File: src/rtl/core_axi_master.sv
// Single-outstanding AXI4-Lite master: turns one load/store request into one
// AXI4-Lite read or write and returns a one-cycle completion pulse.
//
//   state   | meaning
//   --------+------------------------------------------------------------
//   IDLE    | waiting for a request; misaligned requests answered from here
//   RD_ADDR | arvalid high, waiting for arready
//   RD_DATA | rready high, waiting for rvalid
//   WR_REQ  | awvalid/wvalid issued, waiting for both handshakes
//   WR_RESP | bready high, waiting for bvalid
//   RESP    | result captured; resp_valid fires on the way back to IDLE
module core_axi_master #(
   parameter int ADDR_W = 32,
   parameter int DATA_W = 32
) (
   input  logic                clk,
   input  logic                rst,

   input  logic                req_valid,
   output logic                req_ready,
   input  logic                req_we,
   input  logic [ADDR_W-1:0]   req_addr,
   input  logic [DATA_W-1:0]   req_wdata,
   input  logic [DATA_W/8-1:0] req_wstrb,

   output logic                resp_valid,
   output logic [DATA_W-1:0]   resp_rdata,
   output logic                resp_err,

   output logic [ADDR_W-1:0]   axi_araddr,
   output logic                axi_arvalid,
   input  logic                axi_arready,

   input  logic [DATA_W-1:0]   axi_rdata,
   input  logic [1:0]          axi_rresp,
   input  logic                axi_rvalid,
   output logic                axi_rready,

   output logic [ADDR_W-1:0]   axi_awaddr,
   output logic                axi_awvalid,
   input  logic                axi_awready,

   output logic [DATA_W-1:0]   axi_wdata,
   output logic [DATA_W/8-1:0] axi_wstrb,
   output logic                axi_wvalid,
   input  logic                axi_wready,

   input  logic [1:0]          axi_bresp,
   input  logic                axi_bvalid,
   output logic                axi_bready
);

   typedef enum logic [2:0] {
      IDLE    = 3'd0,
      RD_ADDR = 3'd1,
      RD_DATA = 3'd2,
      WR_REQ  = 3'd3,
      WR_RESP = 3'd4,
      RESP    = 3'd5
   } state_t;

   state_t state, state_nxt;

   logic              accept;
   logic              misaligned;
   logic              ar_hs, r_hs, aw_hs, w_hs, b_hs;
   logic              aw_done, w_done;
   logic              wr_both;
   logic              r_err, b_err;
   logic [DATA_W-1:0] pend_rdata;
   logic              pend_err;

   assign req_ready  = (state == IDLE) && !resp_valid;
   assign accept     = req_valid && req_ready;
   assign misaligned = (req_addr[1:0] != 2'b00);

   assign ar_hs = axi_arvalid && axi_arready;
   assign r_hs  = axi_rvalid  && axi_rready;
   assign aw_hs = axi_awvalid && axi_awready;
   assign w_hs  = axi_wvalid  && axi_wready;
   assign b_hs  = axi_bvalid  && axi_bready;

   // Either channel may finish first, or both in the same cycle.
   assign wr_both = (aw_done || aw_hs) && (w_done || w_hs);

   // SLVERR and DECERR both count as failures.
   assign r_err = (axi_rresp == 2'b10) || (axi_rresp == 2'b11);
   assign b_err = (axi_bresp == 2'b10) || (axi_bresp == 2'b11);

   always_ff @(posedge clk or posedge rst) begin
      if (rst) begin
         state <= IDLE;
      end else begin
         state <= state_nxt;
      end
   end

   always_comb begin
      state_nxt = state;
      case (state)
         IDLE: begin
            if (accept && !misaligned) begin
               state_nxt = req_we ? WR_REQ : RD_ADDR;
            end
         end
         RD_ADDR: begin
            if (ar_hs) begin
               state_nxt = RD_DATA;
            end
         end
         RD_DATA: begin
            if (r_hs) begin
               state_nxt = RESP;
            end
         end
         WR_REQ: begin
            if (wr_both) begin
               state_nxt = WR_RESP;
            end
         end
         WR_RESP: begin
            if (b_hs) begin
               state_nxt = RESP;
            end
         end
         RESP:    state_nxt = IDLE;
         default: state_nxt = IDLE;
      endcase
   end

   // The AXI payload registers double as the request latch, so they only
   // change on an aligned acceptance and stay put while their valid is high.
   always_ff @(posedge clk or posedge rst) begin
      if (rst) begin
         axi_araddr  <= '0;
         axi_arvalid <= 1'b0;
         axi_rready  <= 1'b0;
         axi_awaddr  <= '0;
         axi_awvalid <= 1'b0;
         axi_wdata   <= '0;
         axi_wstrb   <= '0;
         axi_wvalid  <= 1'b0;
         axi_bready  <= 1'b0;
         aw_done     <= 1'b0;
         w_done      <= 1'b0;
         pend_rdata  <= '0;
         pend_err    <= 1'b0;
         resp_valid  <= 1'b0;
         resp_rdata  <= '0;
         resp_err    <= 1'b0;
      end else begin
         resp_valid <= 1'b0;

         if (accept) begin
            if (misaligned) begin
               resp_valid <= 1'b1;
               resp_err   <= 1'b1;
               resp_rdata <= '0;
            end else if (req_we) begin
               axi_awaddr  <= req_addr;
               axi_wdata   <= req_wdata;
               axi_wstrb   <= req_wstrb;
               axi_awvalid <= 1'b1;
               axi_wvalid  <= 1'b1;
               aw_done     <= 1'b0;
               w_done      <= 1'b0;
            end else begin
               axi_araddr  <= req_addr;
               axi_arvalid <= 1'b1;
            end
         end

         if (ar_hs) begin
            axi_arvalid <= 1'b0;
            axi_rready  <= 1'b1;
         end

         if (r_hs) begin
            axi_rready <= 1'b0;
            pend_err   <= r_err;
            pend_rdata <= r_err ? '0 : axi_rdata;
         end

         if (aw_hs) begin
            axi_awvalid <= 1'b0;
            aw_done     <= 1'b1;
         end

         if (w_hs) begin
            axi_wvalid <= 1'b0;
            w_done     <= 1'b1;
         end

         if ((state == WR_REQ) && wr_both) begin
            axi_bready <= 1'b1;
         end

         if (b_hs) begin
            axi_bready <= 1'b0;
            pend_err   <= b_err;
            pend_rdata <= '0;
         end

         // Response outputs only move when a completion is published.
         if (state == RESP) begin
            resp_valid <= 1'b1;
            resp_rdata <= pend_rdata;
            resp_err   <= pend_err;
         end
      end
   end

endmodule

File: config.mk
export PLATFORM = asap7
export DESIGN_NAME = core_axi_master
export DESIGN_NICKNAME = d
export VERILOG_FILES = /design/src/rtl/core_axi_master.sv
export SDC_FILE = /design/constraint.sdc
export NUM_CORES = 1
export LEC_CHECK = 0
export ABC_CLOCK_PERIOD_IN_PS = 980
export BUFFER_PORTS_ARGS = -buffer_cell BUFx2_ASAP7_75t_R
export CORE_ASPECT_RATIO = 0.75
export CORE_MARGIN = 2
export CORE_UTILIZATION = 45
export CORNER = BC
export CTS_BUF_LIST = BUFx16f_ASAP7_75t_R
export DETAILED_ROUTE_END_ITERATION = 16
export PLACE_DENSITY_LB_ADDON = 0.25
export SYNTH_ARGS = -nofsm -noshare
export SYNTH_HDL_FRONTEND = slang
export SYNTH_SLANG_ARGS = --single-unit
File: constraint.sdc
# times in ps, capacitances in fF
create_clock -name clk -period 980 [get_ports clk]
set_input_delay 196 -clock clk [delete_from_list [all_inputs] [get_ports clk]]
set_output_delay 196 -clock clk [all_outputs]
set_load 5 [all_outputs]
==> results.json, run 1 <==
{
  "outcome": "complete, no violations",
  "dr.pass1.iters": 4,
  "core_region_area_um2": 239,
  "timing.critical_path.fanout_max": 10,
  "pwr-share-clk_pct": 22.6,
  "final_min_period_over_clock_period_pct": 39.1,
  "cts_setup_buffers": 0,
  "skew_ps": 12.6,
  "worst-endpoint-required_ps": 784,
  "timing.hold.worst_path_depth": 1,
  "post_synth_instance_area_um2": 111,
  "yosys_register_bits": 177,
  "post_cts_hold_buffer_count": 0,
  "place.gp.congestion": 0.562,
  "grt_first_pass_wirelength_um": 4090,
  "ys_types": 30,
  "area.sequential_um2": 67.1,
  "worst-r2r-setup-slack_ps": 693,
  "drt-initial-drc-count": 212,
  "final.fill_count": 1275,
  "buffer_ports.inserted": 250,
  "die_w_um": 22.1,
  "power.density_nw_per_um2": 9170,
  "tritoncts": "done",
  "timing.critical_path.slowest_cell_delay_ps": 67,
  "switching_power_mw": 0.495,
  "rsz0062_at_grt": "false",
  "worst_pin_slew_ps": 284,
  "grt_util_all_layers_pct": 8.44,
  "vias_in_the_first_global_route": 7163,
  "die-height_um": 17.6,
  "ys_dominant_reg_cell": "DFFASRHQNx1",
  "timing.rr.start": "state[2]",
  "hold_class": "reg2reg",
  "final_util_pct": 60.6,
  "via_count": 7923,
  "critical-path-slowest-cell": "DFFASRHQNx1",
  "worst_ir_drop_vdd_mv": 2.52,
  "starting_utilization_of_the_core_area_pct": 46.5,
  "route.final.wire_length_um": 2760,
  "asyncSetResetFlopFracSynth_pct": 100,
  "path_cells": "AND3x1 -> AND2x2 -> BUFx2",
  "diodes": 0,
  "clk_path_buf_depth": 2,
  "via_per_inst": 6.45,
  "hpwl_um": 2040,
  "boundaryPins": 253,
  "final_hold_viol_count": 0,
  "share_seq_of_total_power_pct": 33.4,
  "cts_made_buffers": 17,
  "clock-root-buffer": "BUFx16f",
  "clock_latency_ps": 54,
  "clock_period_minus_worst_slack_ps": 383,
  "die_area_um2": 389,
  "ys_warn_count": 1,
  "htreeDepth": 4,
  "crit_path_end_kind": "primary output",
  "power.switching_fraction_pct": 37.3,
  "timing_worst_setup_path_type": "reg2out",
  "worst-endpoint-arrival_ps": 187,
  "timing.hold.worst_endpoint": "resp_err",
  "slew_headroom_pct": 11.4,
  "fmax_achieved_mhz": 2610,
  "rr_worst_depth": 4,
  "cellLeakagePower_nw": 64.4,
  "worst_hold_startpoint": "pend_err",
  "area.growth.synth_to_final_pct": 30.4,
  "multi_input_area_um2": 32.5,
  "max-cap-violations": 0,
  "detail_route.drc_violations": 0,
  "fp-row-count": 49,
  "reg2reg_to": "axi_awaddr[31]",
  "cp-start-kind": "register",
  "average_wire_per_cell_in_the_routed_design_um": 2.25,
  "clock_net_sink_count": 177,
  "share_of_final_layout_standard_cells_stronger_than_drive_strength_1_pct": 40.6,
  "power.internal_mw": 0.831,
  "totalNegativeSetupSlack_ps": 0,
  "slew_viol_final": 0,
  "finalSetupViolations": 0,
  "grt_max_degree": 131,
  "gates_resized_cts_repair": 0,
  "nets": 1230,
  "post_synth_inst_count": 707,
  "clkSlewWorstSetupHoldPaths_ps": 12,
  "syn-mean-instance-area_um2": 0.157,
  "antenna_violation_net_count_after_detailed_routing": 0,
  "power.combinational.fraction_pct": 44.0,
  "gr-total-overflow": 0,
  "ys_seq_area_share_pct": 60.5
}
==> cell usage after synthesis (2+ instances only) <==
cell type | n | area [µm²]
INVx1 | 181 | 7.92
DFFASRHQNx1 | 177 | 67.1
OA21x2 | 99 | 10.1
OR2x2 | 66 | 5.77
AO22x1 | 65 | 8.53
OR3x1 | 31 | 2.71
BUFx2 | 22 | 1.60
AO21x1 | 9 | 0.787
NOR2x1 | 9 | 0.787
AND3x1 | 7 | 0.612
BUFx3 | 7 | 0.612
BUFx6f | 7 | 1.02
NAND2x1 | 6 | 0.525
OAI21x1 | 3 | 0.350
AND2x2 | 2 | 0.175
OA211x2 | 2 | 0.233
==> power groups by stage <==
stage	registers, mW	clock network (mW)	logic, mW
2_1_floorplan	0.446	0	0.447
3_3_place_gp	0.448	0	0.583
3_5_place_dp	0.450	0	0.587
4_1_cts	0.444	0.301	0.589
5_1_grt	0.449	0.311	0.608
6_report	0.444	0.300	0.583
==> state kept, by name, summed over array words and instances (netlist names), 3 cells and up <==
| register | flops |
|---|---|
| axi_araddr | 32 |
| axi_awaddr | 32 |
| axi_wdata | 32 |
| pend_rdata | 32 |
| resp_rdata | 32 |
| axi_wstrb | 4 |
| state | 3 |
==> cell usage in the layout (no fill, tap or decap) <==
master / count
BUFx2: 250
INVx1: 182
DFFASRHQNx1: 177
TIEHIx1: 177
OA21x2: 99
OR2x2: 66
AO22x1: 65
OR3x1: 31
BUFx16f: 17
NOR2x1: 9
AO21x1: 9
AND3x1: 7
NAND2x1: 6
INVx5: 5
OAI21x1: 3
CKINVDCx6p67: 3
INVx2: 2
INVx3: 2
OA211x2: 2
AND2x2: 2
INVx4: 2
AND5x2: 1
NAND2x2: 1
OR2x6: 1
AND3x4: 1
AO22x2: 1
AOI211x1: 1
AOI221x1: 1
AO31x2: 1
AND4x1: 1
AO32x1: 1
AOI22x1: 1
CKINVDCx5p33: 1
CKINVDCx8: 1
BUFx6f: 1
==> through the flow <==
| step | area (µm²) | power (mW) | worst slack (ps) | hold slack (ps) | cells |
|---|---|---|---|---|---|
| after global routing | 145 | 1.37 | 590 | 40.9 | 1228 |
| after floorplan | 119 | 0.893 | 451 | 38.5 | 883 |
| final | 145 | 1.33 | 597 | 40.2 | 1228 |
| after CTS | 145 | 1.33 | 600 | 39.8 | 1228 |
| after global placement | 137 | 1.03 | 557 | 39.3 | 1196 |
| after detailed placement | 137 | 1.04 | 557 | 39.5 | 1196 |
==> kinds of logic after synthesis <==
group           synth area share (%)
buf+inv                         10.2
compound gates                  18.9
flops                           60.5
simple gates                    10.4
other cells                   0.0394
==> worst max-delay path: cells and delay by family, from the launching register on <==
kind / cells / cell delay [ps]
buf+inv: 1 / 19
flops: 1 / 67
simple gates: 2 / 44
==> area by class of cell <==
class,count,area share (%)
flip-flops and latches,177,46.4
multi-input cells,310,22.5
repair buffers,251,12.7
inverters,183,5.58
tie cells,177,5.35
clock buffers,17,3.77
well taps,98,1.98
clock inverters,15,1.74
==> worst max path at each step <==
| stage | startpoint | to | slack [ps] | cells past startpoint |
|---|---|---|---|---|
| floorplan | rst | aw_done | 451 | 1 |
| global placement | req_we | axi_araddr[27] | 557 | 4 |
| detailed placement | req_we | axi_araddr[7] | 557 | 4 |
| CTS | state[2] | req_ready | 600 | 3 |
| global route | state[2] | req_ready | 590 | 3 |
| finish | state[2] | req_ready | 597 | 3 |
==> per-layer routing <==
metal | wire length [µm] | up-vias | GRT usage, %
M1 | - | 2858 | -
M2 | 1010 | 4325 | 18.8
M3 | 1200 | 562 | 15.2
M4 | 349 | 176 | 4.35
M5 | 202 | 2 | 3.43
M6 | 0 | 0 | 0
M7 | 0 | - | 0
(Power assumes the default switching activity.)
==> run 2, diff against run 1 <==
- ABC_CLOCK_PERIOD_IN_PS: 980 -> 375
- clock period: 980 -> 375 ps (I/O delays scaled with it)
==> run 2 against run 1 <==
Against the previous run:
- worst setup slack worse by 490 ps
- combinational power grew to 2.6 times the previous value
- sequential power rose to 2.6 times the previous value
- clock skew fell by 7.7 ps
- non-clock buffer count up 5
- core utilization up 0.21 points
- critical path depth rose by 1
- critical endpoint is now axi_awaddr[5]
==> results.json, run 2 (synthesis results as in run 1) <==
{
  "outcome": "complete, no violations",
  "boundaryPins": 253,
  "hold_class": "in2reg",
  "clock_period_minus_worst_slack_ps": 265,
  "dr.pass1.iters": 3,
  "die_w_um": 22.1,
  "power_total_mw": 3.47,
  "core_region_area_um2": 239,
  "fp-row-count": 49,
  "fmax_achieved_mhz": 3780,
  "critical-path-slowest-cell": "DFFASRHQNx1",
  "post_cts_hold_buffer_count": 0,
  "grt_first_pass_wirelength_um": 4030,
  "max-cap-violations": 0,
  "timing.critical_path.fanout_max": 70,
  "clock-root-buffer": "BUFx16f",
  "grt_max_degree": 71,
  "cp-start-kind": "register",
  "timing.rr.start": "state[2]",
  "slew_viol_final": 0,
  "skew_ps": 4.82,
  "crit_cells": 4,
  "clkSlewWorstSetupHoldPaths_ps": 13,
  "place.gp.congestion": 0.560,
  "slew_headroom_pct": 47.6,
  "area.growth.synth_to_final_pct": 30.8,
  "share_of_final_layout_standard_cells_stronger_than_drive_strength_1_pct": 40.9,
  "timing.critical_path.slowest_cell_delay_ps": 66,
  "area.sequential_um2": 67.1,
  "nets": 1235,
  "buffer_ports.inserted": 250,
  "worst-endpoint-arrival_ps": 295,
  "cp_top_family": "simple AND/OR/NAND/NOR gates",
  "detail_route.drc_violations": 0,
  "hpwl_um": 2070,
  "clk_path_buf_depth": 2,
  "multi_input_area_um2": 32.5,
  "antenna_violation_net_count_after_detailed_routing": 0,
  "reg2reg_to": "axi_awaddr[5]",
  "gr-total-overflow": 0,
  "gates_resized_cts_repair": 0,
  "worst-endpoint-required_ps": 405,
  "power.density_nw_per_um2": 23900,
  "timing_worst_setup_path_type": "reg2reg",
  "htreeDepth": 4,
  "finalSetupViolations": 0,
  "grt_util_all_layers_pct": 8.37,
  "final.fill_count": 1304,
  "worst_ir_drop_vdd_mv": 6.76,
  "route.final.wire_length_um": 2760,
  "clock_net_sink_count": 177,
  "final_min_period_over_clock_period_pct": 70.6,
  "rr_worst_depth": 4,
  "diodes": 0,
  "cts_setup_buffers": 0,
  "die-height_um": 17.6,
  "path_cells": "AND5x2 -> AND3x4 -> OR2x2 -> OA21x2",
  "worst_path_buffer_plus_inverter_count": 0,
  "crit_path_start": "state[2]",
  "worst-r2r-setup-slack_ps": 110,
  "via_per_inst": 6.43,
  "worst_pin_slew_ps": 168,
  "drt-initial-drc-count": 157,
  "cellLeakagePower_nw": 64.9,
  "clock_latency_ps": 48,
  "tritoncts": "done",
  "critical_path.endpoint": "axi_awaddr[5]",
  "most_common_library_cell_in_the_layout_ignoring_fill_and_taps": "BUFx2",
  "starting_utilization_of_the_core_area_pct": 46.5,
  "final_hold_viol_count": 0,
  "commonest_non_fill_non_tap_cells_in_the_layout": "BUFx2, INVx1, DFFASRHQNx1, TIEHIx1, OA21x2",
  "crit_path_end_kind": "register",
  "average_wire_per_cell_in_the_routed_design_um": 2.24,
  "die_area_um2": 389,
  "vias_in_the_first_global_route": 7074,
  "cts_made_buffers": 17,
  "rsz0062_at_grt": "false",
  "totalNegativeSetupSlack_ps": 0,
  "via_count": 7925
}
-- run 2: changes by cell type in the layout (fill, tap and decap cells not counted), sizes merged --
cell / before / now
BUF: 268 / 273
-- run 2: cell type report --
type	count	share of cell area, %
flip-flops and latches	177	46.2
multi-input cells	310	22.4
repair buffers	256	13.0
inverters	183	5.56
tie cells	177	5.33
clock buffers	17	3.76
well taps	98	1.97
clock inverters	15	1.75
-- run 2: worst reg2reg max path: cells and delay by family, from the launching register on --
| family | cells | stage delay (ps) |
|---|---|---|
| flip-flops | 1 | 66 |
| AO/OA/AOI/OAI | 1 | 16 |
| AND/OR/NAND/NOR | 3 | 166 |
-- run 2: where the power goes --
group / internal [mW] / switching [mW]
Sequential: 1.05 / 0.105
Clock: 0.444 / 0.340
Combinational: 0.674 / 0.853
Total: 2.17 / 1.30
-- run 2: stage by stage --
stage                     util (%)  cell area (µm²)  setup WS [ps]  cells  hold slack [ps]
after global placement        57.5              137            106   1201             39.3
after floorplan                  -              119            138    883             38.5
after CTS                     60.8              145            116   1233             35.4
final                         60.8              145            110   1233             36.4
after detailed placement      57.5              137            106   1201             40.2
after global routing          60.8              145            103   1233             34.7
-- run 2: worst min path at each step --
stage / from / to / cells past startpoint
final: axi_rdata[19] / pend_rdata[19] / 2
after global routing: axi_rdata[17] / pend_rdata[17] / 2
after CTS: axi_rdata[17] / pend_rdata[17] / 2
after detailed placement: axi_awaddr[1] / axi_awaddr[1] / 1
after global placement: pend_err / resp_err / 1
after floorplan: pend_err / resp_err / 1
-- run 2: per-layer routing --
metal,vias up,routed length [µm],global-route usage [%],share of wire [%]
M1,2868,-,-,-
M2,4289,1010,18.6,36
M3,584,1180,14.8,43
M4,184,368,4.59,13
M5,0,205,3.63,7.4
M6,0,0,0,0
M7,-,0,0,0
==> run 3, diff against run 2 <==
- ABC_CLOCK_PERIOD_IN_PS: 375 -> 220
- clock period: 375 -> 220 ps (I/O delays scaled with it)
==> run 3 against run 2 <==
Against the previous run:
- via count increased by 0.63%
- core utilization increased by 0.64 points
- first-iteration DRC count increased by 44%
- count of clock-buffer cells in the layout unchanged
- largest power group unchanged
- non-clock buffer count increased by 20
- fmax increased by 22%
==> results.json, run 3 (synthesis results as in run 1) <==
{
  "outcome": "complete, no violations",
  "dpl.cell_count": 1219,
  "grt_first_pass_wirelength_um": 4120,
  "timing.critical_path.fanout_max": 21,
  "most_common_library_cell_in_the_layout_ignoring_fill_and_taps": "BUFx2",
  "via_count": 7975,
  "path_cells": "BUFx3 -> AND5x2 -> AND3x4 -> BUFx6f -> OR2x2 -> OA21x2",
  "place.gp.congestion": 0.570,
  "hpwl_um": 2140,
  "final_min_period_over_clock_period_pct": 99.0,
  "via_per_inst": 6.36,
  "area.sequential_um2": 67.1,
  "commonest_non_fill_non_tap_cells_in_the_layout": "BUFx2, INVx1, DFFASRHQNx1, TIEHIx1, OA21x2",
  "die_w_um": 22.1,
  "hold_class": "in2async",
  "worst-endpoint-arrival_ps": 249,
  "timing.critical_path.slowest_cell_delay_ps": 45,
  "diodes": 0,
  "power_total_mw": 5.91,
  "clock_latency_ps": 49,
  "finalSetupViolations": 0,
  "multi_input_area_um2": 32.5,
  "clock_period_minus_worst_slack_ps": 218,
  "cp-start-kind": "register",
  "slew_headroom_pct": 73.7,
  "htreeDepth": 4,
  "area.growth.synth_to_final_pct": 32.2,
  "clock-root-buffer": "BUFx16f",
  "m2Wirelength_um": 997,
  "clk_path_buf_depth": 2,
  "power.density_nw_per_um2": 40300,
  "die_area_um2": 389,
  "share_of_final_layout_standard_cells_stronger_than_drive_strength_1_pct": 42.1,
  "clkSlewWorstSetupHoldPaths_ps": 13,
  "routed-wl-m3_um": 1170,
  "worst_pin_slew_ps": 84.1,
  "core_region_area_um2": 239,
  "rsz0062_at_grt": "false",
  "worst-endpoint-required_ps": 251,
  "boundaryPins": 253,
  "fp-row-count": 49,
  "final.fill_count": 1266,
  "vias_in_the_first_global_route": 7218,
  "routed-wl-m4_um": 393,
  "fmax_achieved_mhz": 4590,
  "max-cap-violations": 0,
  "drt-initial-drc-count": 226,
  "tritoncts": "done",
  "grt_util_all_layers_pct": 8.57,
  "nets": 1255,
  "totalNegativeSetupSlack_ps": 0,
  "die-height_um": 17.6,
  "top_layer": "M5",
  "dr.pass1.iters": 4,
  "cellLeakagePower_nw": 67.9,
  "worst_ir_drop_vdd_mv": 10.7,
  "average_wire_per_cell_in_the_routed_design_um": 2.22,
  "starting_utilization_of_the_core_area_pct": 46.5,
  "final_instance_count_without_filler_cells": 1253,
  "final_util_pct": 61.5,
  "worst-r2r-setup-slack_ps": 2,
  "crit_path_end_kind": "register",
  "clock_net_sink_count": 177,
  "final_hold_viol_count": 0,
  "critical-path-slowest-cell": "DFFASRHQNx1",
  "antenna_violation_net_count_after_detailed_routing": 0,
  "timing_worst_setup_path_type": "reg2reg",
  "grt_max_degree": 45,
  "slew_viol_final": 0,
  "detail_route.drc_violations": 0,
  "skew_ps": 7.16,
  "route.final.wire_length_um": 2780,
  "buffer_ports.inserted": 250,
  "cts_made_buffers": 17,
  "gr-total-overflow": 0
}
## run 3: cell type report
cell class	instances	share of cell area, %
Clock buffer	17	3.72
Tie cell	177	5.28
Inverter	183	5.51
Clock inverter	15	1.20
Tap cell	98	1.95
Multi-Input combinational cell	310	22.2
Sequential cell	177	45.7
Timing Repair Buffer	276	14.4
## run 3: per-layer routing
metal	track usage [%]	vias up
M5	4.10	0
M3	14.9	613
M4	4.94	178
M2	18.8	4276
M1	-	2908
M6	0	0
M7	0	-
## run 3: repair_timing
action	in CTS	in global routing
pin swaps	0	0
cloned	0	0
setup buffers	1	1
setup endpoints to repair	1	1
gates resized for setup	1	1
hold buffers	0	0
## run 3: final timing paths
kind,startpoint,endpoint,cells after the start
min in group clk,axi_rdata[19],pend_rdata[19],2
min reg2reg,pend_err,resp_err,1
max,state[2],axi_wdata[5],6
min,rst,axi_awaddr[5],2
max reg2reg,state[2],axi_wdata[5],6
max in group asynchronous,rst,resp_rdata[21],3
## run 3: critical path: cells and delay by family (launching register included)
family | cells | cell delay [ps]
AO/OA/AOI/OAI | 1 | 15
buffers and inverters | 2 | 36
flip-flops | 1 | 45
AND/OR/NAND/NOR | 3 | 88
## run 3: power by group
part	switching (mW)	total, mW	internal (mW)	leakage, nW
registers	0.159	1.96	1.80	19.5
clock network	0.551	1.30	0.747	6.55
logic	1.48	2.66	1.18	41.8
total	2.19	5.91	3.72	67.9
## run 3: through the flow
| stage | area [µm²] | setup slack [ps] | hold slack (ps) |
|---|---|---|---|
| global route | 147 | 0.419 | 0.980 |
| floorplan | 119 | 14.1 | 38.5 |
| CTS | 147 | 2.02 | 2.80 |
| detailed placement | 139 | 16.6 | 39.9 |
| global placement | 139 | 16.6 | 40.1 |
| finish | 147 | 2.24 | 5.07 |
